<file path="src/rtl/vga_fb_arbiter.sv">
// Frame-buffer port arbiter: the scan-out reader always wins; the two pixel writers
// share the leftover cycles round-robin, and a saturating counter flags writer starvation.
module vga_fb_arbiter #(
    parameter int ADDR_W   = 15,
    parameter int DATA_W   = 12,
    parameter int MAX_WAIT = 255
) (
    input  logic              clk,
    input  logic              rst,
    input  logic              rd_req,
    input  logic [ADDR_W-1:0] rd_addr,
    output logic [DATA_W-1:0] rd_data,
    output logic              rd_valid,
    input  logic              wr0_req,
    input  logic [ADDR_W-1:0] wr0_addr,
    input  logic [DATA_W-1:0] wr0_data,
    output logic              wr0_ack,
    input  logic              wr1_req,
    input  logic [ADDR_W-1:0] wr1_addr,
    input  logic [DATA_W-1:0] wr1_data,
    output logic              wr1_ack,
    output logic [ADDR_W-1:0] mem_addr,
    output logic [DATA_W-1:0] mem_wdata,
    output logic              mem_we,
    input  logic [DATA_W-1:0] mem_rdata,
    output logic              starve
);

    localparam int CNT_W = $clog2(MAX_WAIT + 1);
    localparam logic [CNT_W-1:0] WAIT_MAX = CNT_W'(MAX_WAIT);

    logic             wr0_gnt;
    logic             wr1_gnt;
    logic             rr_ptr;
    logic [CNT_W-1:0] wait_cnt;
    logic [CNT_W-1:0] wait_nxt;
    logic             vld_p0;
    logic             vld_p1;

    function automatic logic [CNT_W-1:0] sat_inc(input logic [CNT_W-1:0] v);
        return (v == WAIT_MAX) ? v : v + 1'b1;
    endfunction

    always_comb begin
        wr0_gnt  = 1'b0;
        wr1_gnt  = 1'b0;
        wait_nxt = wait_cnt;
        if (!rd_req) begin
            // When both writers ask, rr_ptr picks; otherwise the lone requester wins.
            wr0_gnt = wr0_req && (!wr1_req || !rr_ptr);
            wr1_gnt = wr1_req && (!wr0_req ||  rr_ptr);
        end
        if (wr0_gnt || wr1_gnt)
            wait_nxt = '0;
        else if (wr0_req || wr1_req)
            wait_nxt = sat_inc(wait_cnt);
    end

    // Stage p0: grant registered onto the RAM port
    always_ff @(posedge clk) begin
        if (!rst) begin
            mem_addr  <= '0;
            mem_wdata <= '0;
            mem_we    <= 1'b0;
            wr0_ack   <= 1'b0;
            wr1_ack   <= 1'b0;
            rr_ptr    <= 1'b0;
            wait_cnt  <= '0;
            starve    <= 1'b0;
            vld_p0    <= 1'b0;
        end else begin
            wr0_ack  <= wr0_gnt;
            wr1_ack  <= wr1_gnt;
            mem_we   <= wr0_gnt || wr1_gnt;
            wait_cnt <= wait_nxt;
            starve   <= (wait_nxt == WAIT_MAX);
            vld_p0   <= rd_req;
            if (rd_req) begin
                mem_addr <= rd_addr;
            end else if (wr0_gnt) begin
                mem_addr  <= wr0_addr;
                mem_wdata <= wr0_data;
                rr_ptr    <= 1'b1;
            end else if (wr1_gnt) begin
                mem_addr  <= wr1_addr;
                mem_wdata <= wr1_data;
                rr_ptr    <= 1'b0;
            end
        end
    end

    // Stage p1: RAM registers its read data; stage p2: pixel captured for scan-out
    always_ff @(posedge clk) begin
        if (!rst) begin
            vld_p1   <= 1'b0;
            rd_valid <= 1'b0;
            rd_data  <= '0;
        end else begin
            vld_p1   <= vld_p0;
            rd_valid <= vld_p1;
            if (vld_p1)
                rd_data <= mem_rdata;
        end
    end

endmodule
</file>
<file path="config.mk">
export PLATFORM = ihp-sg13g2
export DESIGN_NAME = vga_fb_arbiter
export DESIGN_NICKNAME = d
export VERILOG_FILES = /design/src/rtl/vga_fb_arbiter.sv
export SDC_FILE = /design/constraint.sdc
export NUM_CORES = 1
export LEC_CHECK = 0
export BUFFER_PORTS_ARGS = -buffer_cell sg13g2_buf_1
export CAP_MARGIN = 25
export CORE_ASPECT_RATIO = 2
export CORE_MARGIN = 20
export CORE_UTILIZATION = 44
export CTS_CLUSTER_DIAMETER = 120
export DETAILED_ROUTE_END_ITERATION = 12
export PLACE_DENSITY = 0.73
export SYNTH_ARGS = -nofsm -noshare
export SYNTH_HDL_FRONTEND = slang
export SYNTH_SLANG_ARGS = --single-unit
export TNS_END_PERCENT = 10
</file>
<file path="constraint.sdc">
create_clock -name clk -period 1.1 [get_ports clk]
set_clock_uncertainty 0.15 [all_clocks]
set_input_delay 0.055 -clock clk [delete_from_list [all_inputs] [get_ports clk]]
set_output_delay 0.055 -clock clk [all_outputs]
set_load 0.1 [all_outputs]
</file>
# Yosys cells after proc, flatten, opt, wreduce, memory -nomap -nowiden
# Cells that the tools add are included.
[word_totals] regBits=55 in_bits=86 elab_cells=40
[op_classes] addsub=1 reduce_logical=12 mux=12 bitwise_logic=1 n_eq_ne=2
[op_table] op="$mux 15" n=3
[op_table] op="$mux 12" n=2
[op_table] op="$mux 8" n=3
[op_table] op="$eq 8x8->1 const B" n=2
[op_table] op="$add 8x1->8 const B" n=1
[op_table] op="$logic_or 1x1->1" n=4
[op_table] op="$mux 1" n=4
[op_table] op="$logic_not 1->1" n=3
[op_table] op="$reduce_bool 3->1" n=1
[op_table] op="$logic_and 1x1->1" n=2
[op_table] op="$reduce_and 2->1" n=1
[op_table] op="$reduce_bool 2->1" n=1
[op_table] op="$not 1->1" n=1

# Depth between registers and ports, before layout
# Gate-level depths: netlist (run 1).
[logic_depth] word_depth=7 mapped_depth=6 depth_no_buf=4

# Worst setup path before layout (run 1)
# Ideal clock, no wire load.
[synth_path] path_type="register -> register" startpoint="register rr_ptr" endpoint="register mem_wdata[10]" setup_time_ns=0.119 arrival_time_ns=0.810 slack_ns=0.021 stages_incl_launch_ff=6 path_cell_list="dfrbpq_1 > nand2_2 > nand3_1 > buf_2 > mux2_1 > a21o_1"
[synth_between] elab_chain_len=6
[synth_lines] item="start, declared" line="34" text="logic rr_ptr;"
[synth_lines] item="start signal, assigned" line="67" text="rr_ptr <= 1'b0;"
[synth_lines] item="start signal, assigned" line="83" text="rr_ptr <= 1'b1;"
[synth_lines] item="start signal, assigned" line="87" text="rr_ptr <= 1'b0;"
[synth_lines] item="$logic_not 1->1" line="50" text="wr0_gnt = wr0_req && (!wr1_req || !rr_ptr);"
[synth_lines] item="$logic_or 1x1->1" line="50"
[synth_lines] item="$logic_and 1x1->1" line="50"
[synth_lines] item="$mux 1" line="48" text="if (!rd_req) begin"
[synth_lines] item="$reduce_bool 2->1 (no line)"
[synth_lines] item="$reduce_and 2->1 (no line)"
[synth_lines] item="end signal, assigned" line="82" text="mem_wdata <= wr0_data;"
[synth_lines] item="end signal, assigned" line="86" text="mem_wdata <= wr1_data;"
[synth_lines] item="end, declared" line="23" text="output logic [DATA_W-1:0] mem_wdata,"
# Several ways; a longest one is shown, not always the timed one.
# A chain may end at the register's enable or synchronous reset.

# Worst setup path in the final report (run 1)
[layout_path] startpoint="register rr_ptr" endpoint="register mem_addr[0]"
[layout_between] elab_chain_len=6
[layout_lines] item="$logic_not 1->1" line="50"
[layout_lines] item="$logic_or 1x1->1" line="50"
[layout_lines] item="$logic_and 1x1->1" line="50"
[layout_lines] item="$mux 1" line="48"
[layout_lines] item="$mux 15" line="80" text="end else if (wr0_gnt) begin"
[layout_lines] item="$mux 15" line="78" text="if (rd_req) begin"
[layout_lines] item="end signal, assigned" line="79" text="mem_addr <= rd_addr;"
[layout_lines] item="end signal, assigned" line="81" text="mem_addr <= wr0_addr;"
[layout_lines] item="end signal, assigned" line="85" text="mem_addr <= wr1_addr;"
[layout_lines] item="end, declared" line="22" text="output logic [ADDR_W-1:0] mem_addr,"
# Several ways; a longest one is shown, not always the timed one.

==> results.py, run 1 <==
metrics = {
    "worst_setup_path": {
        "endpoint_kind": "register",
        "worstSetupStartpointType": "register",
        "cp.required_ps": 1000,
        "r2r_end": "mem_addr[0]",
        "endpoint": "mem_addr[0]",
        "r2r_start": "rr_ptr",
        "criticalPathCategory": "register to register",
        "critPathMaxFanout": 7,
        "worstPathArrival_ps": 970,
        "r2r_cells": 4,
        "crit_start": "rr_ptr",
        "r2r_slack_ps": 40,
    },
    "floorplanning": {
        "fp.dieH_um": 191,
        "core_region_area_um2": 11000,
        "num_rows": 39,
        "initial_core_util": 0.454,
        "die_x_um": 115,
        "dieArea_um2": 22000,
        "boundaryPins": 130,
        "taps": 0,
    },
    "sta": {
        "relSlewSlack": 0.905,
        "setup_violations": 0,
        "drv_fanout": 0,
        "hold_ws_ps": 12.2,
        "fin_crit_ps": 1060,
        "rsz0062_at_grt": "yes",
        "fin_crit_sh": 0.967,
        "drv_slew": 0,
        "tns_ps": 0,
        "max_freq_ghz": 0.941,
        "tightestPinTransition_ps": 238,
        "hold_viol_final": 0,
    },
    "synth": {
        "ys_warn_count": 1,
        "synthCells": 285,
        "ys_seq_area_frac": 0.538,
        "yosys-top-cells-area": "dfrbpq_1 54%, and2_1 6.5%, o21ai_1 6.2%",
        "synth_ff_type": "dfrbpq_1",
        "synth_area_leader_cell": "dfrbpq_1",
        "synth_most_common_cell": "dfrbpq_1",
        "ys_ff_latch": 55,
        "synth_commonest_cells": "55 x dfrbpq_1, 36 x and2_1, 34 x o21ai_1",
        "synth_top_area_frac": 0.538,
        "synth_cell_types": 31,
        "synth_area_um2": 5010,
        "avgSynthCellArea_um2": 17.6,
    },
    "detailed_routing": {
        "first_pass_iters": 4,
        "via_per_inst": 5.32,
        "wl_mm": 13.7,
        "drc": 0,
        "drt_iter0_drc": 176,
        "wl_per_cell_um": 25.0,
        "vias": 2918,
        "ant_nets": 0,
    },
    "final_layout": {
        "fin_cells": 549,
        "drive_gt1_frac": 0.138,
        "fin_util": 0.690,
        "areaGrowthSynthToFinish_pct": 52.0,
        "final_nets": 636,
        "num_antenna_cells": 0,
    },
    "global_routing": {
        "grt_overflow": 0,
        "grt_first_pass_wirelength_mm": 20.8,
        "antenna_found_initial": 0,
        "grt_pass1_vias": 2902,
        "grt_max_degree": 9,
        "grt_use_total": 0.0879,
    },
    "placed_design": {
        "numPortBuffers": 129,
        "dp_hpwl_mm": 10.8,
        "gp_congestion": 0.596,
        "dp_cells": 495,
    },
    "min_path": {
        "min_path_cells": 3,
        "hold_path.class": "input pin to register",
        "hp-start": "wr1_data[2]",
    },
    "clocking": {
        "clock_latency_ps": 180,
        "clock_path_buffers": 2,
        "clk_pin_slew_worst_paths_ps": 30,
        "htree_levels": 3,
        "root_buffer": "buf_8",
        "numClockSinks": 55,
        "cts_tree": "done",
        "cts_made_buffers": 9,
    },
    "pwr": {
        "finalPower_mw": 4.78,
        "ir_drop_mv": 6.72,
        "power.density_nw_per_um2": 628,
        "p_leak_nw": 265,
    },
    "flow_run": {
        "drv_cap": 0,
    },
    "run_status": {
        "run_status": "complete, no violations",
    },
}
worst max-delay path, cell delays in order (launching register included):
cell and delay, ps:
dfrbpq_2 190, nand2_2 90, buf_1 180, a221oi_1 230
o21ai_1 100
cell families after synthesis:
kind of cell / after synthesis / share of synthesized area
simple gates: 109 / 0.196
compound gates: 85 / 0.181
other cells: 1 / 0.00145
xor+xnor: 1 / 0.00290
flops: 55 / 0.538
mux: 11 / 0.0398
buf+inv: 23 / 0.0402
through the flow:
stage                     setup WS [ps]  instance area, um2
final                              36.8                7620
after CTS                          4.07                7560
after detailed placement          -13.6                6650
after floorplan                    21.1                5400
after global placement             9.62                6650
after global routing              -28.5                7620
worst min-delay path by stage:
stage | to | slack, ps
3_5_place_dp | mem_addr[10] | 70
2_1_floorplan | wr1_ack | -5
5_1_grt | mem_wdata[2] | 1
4_1_cts | mem_wdata[2] | 1
6_report | mem_wdata[2] | 10
3_3_place_gp | mem_addr[0] | 70
final cells by class:
class	instances	area, um2
fill	548	3420
sequential	55	2700
timing repair buffer	219	2150
multi-input combinational	206	2130
tie	55	399
clock buffer	9	212
inverter	4	23.6
clock inverter	1	5.44
per-layer routing:
metal   vias up  wire length (um)  track usage
Metal3       87              5300        0.113
Metal4        0               549      0.00482
Metal5        -                 0            0
Metal2     1298              7890        0.255
Metal1     1533                 -            -
placed cells by master (no fill, tap or decap), types with 3 or more instances in the layout:
| cell type | count |
|---|---|
| a21o_1 | 13 |
| a21oi_1 | 20 |
| a221oi_1 | 15 |
| and2_1 | 35 |
| buf_1 | 122 |
| buf_2 | 49 |
| buf_8 | 14 |
| dfrbpq_1 | 52 |
| dfrbpq_2 | 3 |
| dlygate4sd3_1 | 42 |
| inv_1 | 4 |
| mux2_1 | 11 |
| nand2_1 | 16 |
| nand2b_1 | 14 |
| nand3_1 | 20 |
| nor2_1 | 5 |
| nor3_1 | 4 |
| o21ai_1 | 34 |
| tiehi | 55 |
report_power, final:
part           internal, mW  switching (mW)  total (mW)
Combinational         0.306           0.545       0.851
Sequential             2.83          0.0342        2.86
Clock                 0.605           0.464        1.07
sequential cells by signal (all words and copies together), names as in the netlist:
| register | flops |
|---|---|
| mem_addr | 15 |
| mem_wdata | 12 |
| rd_data | 12 |
| wait_cnt | 8 |
| mem_we | 1 |
| rd_valid | 1 |
| rr_ptr | 1 |
| starve | 1 |
| vld_p0 | 1 |
| vld_p1 | 1 |
| wr0_ack | 1 |
| wr1_ack | 1 |
repair_timing:
item                                    4_1_cts  5_1_grt
setup buffers                                 0        2
hold buffers                                 42        0
pin swaps                                     0        3
endpoints found under the setup margin        7       27
gates resized for setup                       1       10
hold endpoints to repair                     30        0
Note: power is estimated with default switching activity, not from simulation.
==> run 2: changes to the inputs <==
==> constraint.sdc (replaced) <==
create_clock -name clk -period 0.91 [get_ports clk]
set_clock_uncertainty 0.15 [all_clocks]
set_input_delay 0.0455 -clock clk [delete_from_list [all_inputs] [get_ports clk]]
set_output_delay 0.0455 -clock clk [all_outputs]
set_load 0.1 [all_outputs]
==> results.py, run 2 (same netlist as run 1, synthesis figures left out) <==
metrics = {
    "sta": {
        "max_freq_ghz": 0.950,
        "hold_viol_final": 0,
        "fin_crit_ps": 1050,
        "drv_fanout": 0,
        "fin_crit_sh": 1.16,
        "relSlewSlack": 0.855,
        "setup_violations": 37,
        "tightestPinTransition_ps": 365,
        "setup_ws_ps": -143,
        "drv_slew": 0,
        "rsz0062_at_grt": "yes",
    },
    "worst_setup_path": {
        "endpoint_kind": "register",
        "r2r_end": "mem_wdata[0]",
        "critPathMaxFanout": 5,
        "criticalPathCategory": "register to register",
        "r2r_slack_ps": -140,
        "worstPathArrival_ps": 960,
        "worstSetupStartpointType": "register",
        "r2r_cells": 5,
        "r2r_start": "rr_ptr",
        "cp.required_ps": 820,
    },
    "floorplanning": {
        "taps": 0,
        "initial_core_util": 0.454,
        "num_rows": 39,
        "core_region_area_um2": 11000,
        "die_x_um": 115,
        "dieArea_um2": 22000,
        "fp.dieH_um": 191,
        "boundaryPins": 130,
    },
    "pwr": {
        "p_leak_nw": 243,
        "finalPower_mw": 5.99,
        "ir_drop_mv": 5.80,
        "power.density_nw_per_um2": 729,
    },
    "final_layout": {
        "layout_common_cells": "135 x buf_1, 55 x tiehi, 51 x dlygate4sd3_1",
        "num_antenna_cells": 0,
        "areaGrowthSynthToFinish_pct": 64.2,
        "final_common_cell": "buf_1",
        "largest_reg_flops": 15,
        "largest_register": "mem_addr",
        "drive_gt1_frac": 0.170,
        "fin_cells": 582,
        "reg.largest.list": "mem_addr x15, mem_wdata x12, rd_data x12",
        "fillCellCount": 483,
        "final_nets": 663,
    },
    "global_routing": {
        "grt_first_pass_wirelength_mm": 22.0,
        "antenna_found_initial": 0,
        "grt_use_total": 0.0921,
        "grt_max_degree": 9,
        "grt_overflow": 0,
        "grt_pass1_vias": 3069,
    },
    "detailed_routing": {
        "ant_nets": 0,
        "wl_mm": 14.7,
        "via_per_inst": 5.31,
        "first_pass_iters": 5,
        "drt_iter0_drc": 170,
        "vias": 3089,
        "wl_per_cell_um": 25.3,
        "drc": 0,
    },
    "clocking": {
        "clock_latency_ps": 180,
        "root_buffer": "buf_8",
        "cts_made_buffers": 9,
        "htree_levels": 3,
        "clock_path_buffers": 2,
        "clk_pin_slew_worst_paths_ps": 30,
        "cts_tree": "done",
        "numClockSinks": 55,
    },
    "placed_design": {
        "dp_cells": 511,
        "dp_hpwl_mm": 11.0,
        "numPortBuffers": 129,
        "gp_congestion": 0.592,
    },
    "flow_run": {
        "drv_cap": 0,
    },
    "min_path": {
        "min_path_cells": 3,
        "hp-start": "wr0_data[7]",
        "hold_path.class": "input pin to register",
        "worstHoldEndpoint": "mem_wdata[7]",
    },
    "run_status": {
        "run_status": "finished with violations",
        "violations": "negative setup slack",
    },
}
-- run 2: how the worst max path moves through the flow --
stage / to / depth (start not counted) / from
floorplan: mem_wdata[10] / 5 / rr_ptr
global placement: starve / 5 / wr1_req
detailed placement: mem_wdata[0] / 6 / wr0_req
CTS: mem_wdata[8] / 5 / rr_ptr
global route: mem_wdata[0] / 5 / rr_ptr
finish: mem_wdata[0] / 5 / rr_ptr
-- run 2: what timing repair did --
action | CTS | global route
endpoints found under the setup margin | 38 | 41
pin swaps | 27 | 29
setup buffers | 2 | 2
endpoints found under the hold margin | 34 | 1
resized for setup | 15 | 12
hold buffers | 50 | 1
-- run 2: final cells by class --
| type | count | area (um2) | area share |
|---|---|---|---|
| clock inverters | 1 | 5.44 | 0.000662 |
| inverters | 4 | 23.6 | 0.00287 |
| multi-input cells | 206 | 2160 | 0.263 |
| clock buffers | 15 | 256 | 0.0311 |
| flip-flops and latches | 55 | 2710 | 0.329 |
| repair buffers | 246 | 2670 | 0.325 |
| tie cells | 55 | 399 | 0.0485 |
-- run 2: critical path, stage by stage (launching register included) --
cell      delay [ps]
dfrbpq_2         180
nand2_2           60
nand3_1          150
buf_2            140
mux2_1           150
a21o_1           110
-- run 2: metal layers --
layer,up-vias,routed length [um],global-route usage
Metal5,-,0,0
Metal1,1596,-,-
Metal3,107,5880,0.125
Metal2,1386,8260,0.259
Metal4,0,584,0.00526
-- run 2: where the power goes --
group | internal (mW) | switching [mW]
Combinational | 0.451 | 0.679
Clock | 0.806 | 0.595
Sequential | 3.42 | 0.0459
-- run 2: stage by stage --
stage          TNS [ps]  utilization  area, um2  hold slack, ps  worst slack, ps
6_report          -2690        0.745       8230            12.2             -143
5_1_grt           -4030        0.745       8230            3.36             -188
4_1_cts           -2150        0.738       8150            1.15             -110
3_5_place_dp      -5600        0.634       7000            65.9             -197
3_3_place_gp      -4770        0.634       7000            62.8             -162
2_1_floorplan     -2190            -       5420           -14.0             -111
==> run 3: changes to the inputs <==
--- a/config.mk
+++ b/config.mk
@@ -5,14 +5,15 @@
 export SDC_FILE = /design/constraint.sdc
 export NUM_CORES = 1
 export LEC_CHECK = 0
+export ABC_AREA = 1
 export BUFFER_PORTS_ARGS = -buffer_cell sg13g2_buf_1
 export CAP_MARGIN = 25
 export CORE_ASPECT_RATIO = 2
 export CORE_MARGIN = 20
-export CORE_UTILIZATION = 44
+export CORE_UTILIZATION = 45
 export CTS_CLUSTER_DIAMETER = 120
 export DETAILED_ROUTE_END_ITERATION = 12
-export PLACE_DENSITY = 0.73
+export PLACE_DENSITY = 0.74
 export SYNTH_ARGS = -nofsm -noshare
 export SYNTH_HDL_FRONTEND = slang
 export SYNTH_SLANG_ARGS = --single-unit
==> results.py, run 3 <==
metrics = {
    "synth": {
        "ys_ff_latch": 55,
        "synthCells": 342,
        "synth_comb_area_leader": "simple AND/OR/NAND/NOR gates",
        "avgSynthCellArea_um2": 15.0,
        "synth_top_area_frac": 0.526,
        "synth_ff_type": "dfrbpq_1",
        "synth_mux_area_frac": 0,
        "synth_commonest_cells": "55 x dfrbpq_1, 53 x inv_1, 43 x nand2b_1",
        "ys_warn_count": 1,
        "synth_cell_types": 22,
        "yosys-top-cells-area": "dfrbpq_1 53%, nand2b_1 7.6%, inv_1 5.6%",
        "synth_compound_area_frac": 0.140,
        "synth_xor_area_frac": 0,
        "ys_seq_area_frac": 0.526,
        "synth_area_um2": 5120,
        "synth_simple_gate_area_frac": 0.247,
        "synth_most_common_cell": "dfrbpq_1",
        "synth_area_leader_cell": "dfrbpq_1",
    },
    "clocking": {
        "clock_path_buffers": 2,
        "root_buffer": "buf_8",
        "cts_tree": "done",
        "clock_latency_ps": 180,
        "numClockSinks": 55,
        "htree_levels": 3,
        "cts_made_buffers": 9,
        "clk_pin_slew_worst_paths_ps": 30,
    },
    "detailed_routing": {
        "drc": 0,
        "via_per_inst": 5.13,
        "wl_mm": 16.9,
        "first_pass_iters": 4,
        "wl_per_cell_um": 24.6,
        "ant_nets": 0,
        "vias": 3514,
        "drt_iter0_drc": 314,
    },
    "worst_setup_path": {
        "slowest_delay_ps": 190,
        "r2r_cells": 8,
        "r2r_slack_ps": -220,
        "cp.required_ps": 820,
        "worstPathArrival_ps": 1040,
        "endpoint_kind": "register",
        "r2r_start": "wait_cnt[5]",
        "critPathMaxFanout": 4,
        "cp_slowest_cell": "dfrbpq_2",
        "r2r_end": "starve",
        "crit_top_cell": "nor2_2",
        "criticalPathCategory": "register to register",
        "worstSetupStartpointType": "register",
        "crit_chain": "nand2_2 > nor3_2 > buf_1 > nor2_2 > nor2_2 > nand2_1 > nor2_1 > nor2b_1",
    },
    "floorplanning": {
        "taps": 0,
        "num_rows": 39,
        "core_region_area_um2": 11000,
        "fp.dieH_um": 191,
        "die_x_um": 115,
        "boundaryPins": 130,
        "dieArea_um2": 22000,
        "initial_core_util": 0.464,
    },
    "sta": {
        "fin_crit_sh": 1.24,
        "max_freq_ghz": 0.887,
        "drv_slew": 0,
        "setup_ws_ps": -218,
        "hold_viol_final": 0,
        "fin_crit_ps": 1130,
        "drv_fanout": 0,
        "tightestPinTransition_ps": 165,
        "rsz0062_at_grt": "yes",
        "setup_violations": 38,
        "relSlewSlack": 0.934,
    },
    "final_layout": {
        "drive_gt1_frac": 0.161,
        "fin_util": 0.821,
        "final_common_cell": "buf_1",
        "areaGrowthSynthToFinish_pct": 76.9,
        "reg.largest.list": "mem_addr x15, mem_wdata x12, rd_data x12",
        "largest_register": "mem_addr",
        "largest_reg_flops": 15,
        "final_nets": 772,
        "num_antenna_cells": 0,
        "layout_common_cells": "149 x buf_1, 81 x dlygate4sd3_1, 55 x tiehi",
    },
    "global_routing": {
        "grt_pass1_vias": 3491,
        "antenna_found_initial": 0,
        "grt_use_total": 0.106,
        "grt_overflow": 0,
        "grt_first_pass_wirelength_mm": 25.0,
        "grt_max_degree": 9,
    },
    "min_path": {
        "worstHoldEndpoint": "vld_p1",
        "hp-start": "rst",
        "min_path_cells": 4,
        "hold_path.class": "input pin to register",
    },
    "pwr": {
        "p_leak_nw": 212,
        "power.density_nw_per_um2": 674,
        "pwr-share-clk": 0.213,
        "ir_drop_mv": 5.83,
        "switching_share": 0.227,
        "p_seq_frac": 0.569,
        "finalPower_mw": 6.11,
        "p_comb_frac": 0.218,
        "p_sw_mw": 1.39,
        "power.internal_mw": 4.72,
    },
    "placed_design": {
        "dp_hpwl_mm": 10.8,
        "numPortBuffers": 129,
        "gp_congestion": 0.587,
    },
    "run_status": {
        "run_status": "finished with violations",
        "violations": "negative setup slack",
    },
    "flow_run": {
        "drv_cap": 0,
    },
}
[run 3: power groups by stage]
stage / Sequential (mW) / Clock, mW / Combinational [mW]
after floorplan: 3.89 / 0 / 0.270
after global placement: 3.50 / 0 / 1.03
after detailed placement: 3.50 / 0 / 1.04
after CTS: 3.47 / 1.33 / 1.26
after global routing: 3.48 / 1.41 / 1.40
final: 3.48 / 1.30 / 1.33
[run 3: area by class of cell]
| class | count | area, um2 |
|---|---|---|
| tie cells | 55 | 399 |
| repair buffers | 297 | 3400 |
| inverters | 54 | 299 |
| multi-input cells | 214 | 2040 |
| clock inverters | 1 | 5.44 |
| clock buffers | 9 | 212 |
| fillers | 403 | 1980 |
| flip-flops and latches | 55 | 2700 |
[run 3: what timing repair did]
item / in CTS / in global routing
pin swaps: 11 / 7
gates resized for setup: 12 / 15
hold endpoints to repair: 40 / 0
hold buffers: 81 / 0
endpoints found under the setup margin: 38 / 39
setup buffers: 1 / 10
[run 3: logic make-up (layout without fill, tap and decap cells)]
logic type,after synthesis,after routing
compound gates,72,72
simple gates,142,142
other cells,1,55
flops,55,55
buf+inv,72,361
[run 3: how the worst max path moves through the flow]
| stage | endpoint | depth (start not counted) | from | slack (ps) |
|---|---|---|---|---|
| 2_1_floorplan | starve | 6 | wait_cnt[0] | -110 |
| 3_3_place_gp | starve | 8 | wait_cnt[5] | -170 |
| 3_5_place_dp | starve | 8 | wait_cnt[0] | -200 |
| 4_1_cts | starve | 8 | wait_cnt[0] | -200 |
| 5_1_grt | starve | 8 | wait_cnt[0] | -320 |
| 6_report | starve | 8 | wait_cnt[5] | -220 |
[run 3: layer usage]
layer,vias up,wire [um],global-route usage
Metal1,1785,-,-
Metal2,1552,9820,0.318
Metal3,177,5620,0.123
Metal4,0,1420,0.0147
Metal5,-,0,0
[run 3: per-stage QoR]
step	cells	hold WS (ps)	TNS [ps]	setup WS, ps	cell area [um2]
after detailed placement	583	61.5	-5180	-198	7320
after global placement	583	54.9	-4220	-175	7320
after floorplan	396	-14.6	-1460	-106	5530
final	685	20.0	-6000	-218	9060
after global routing	685	37.4	-8140	-317	9060
after CTS	675	0.775	-3850	-200	8900
[run 3: critical path, delay by kind of cell, from the launching register on]
family	cells	cell delay [ps]
buf+inv	1	120
simple gates	7	540
flops	1	190
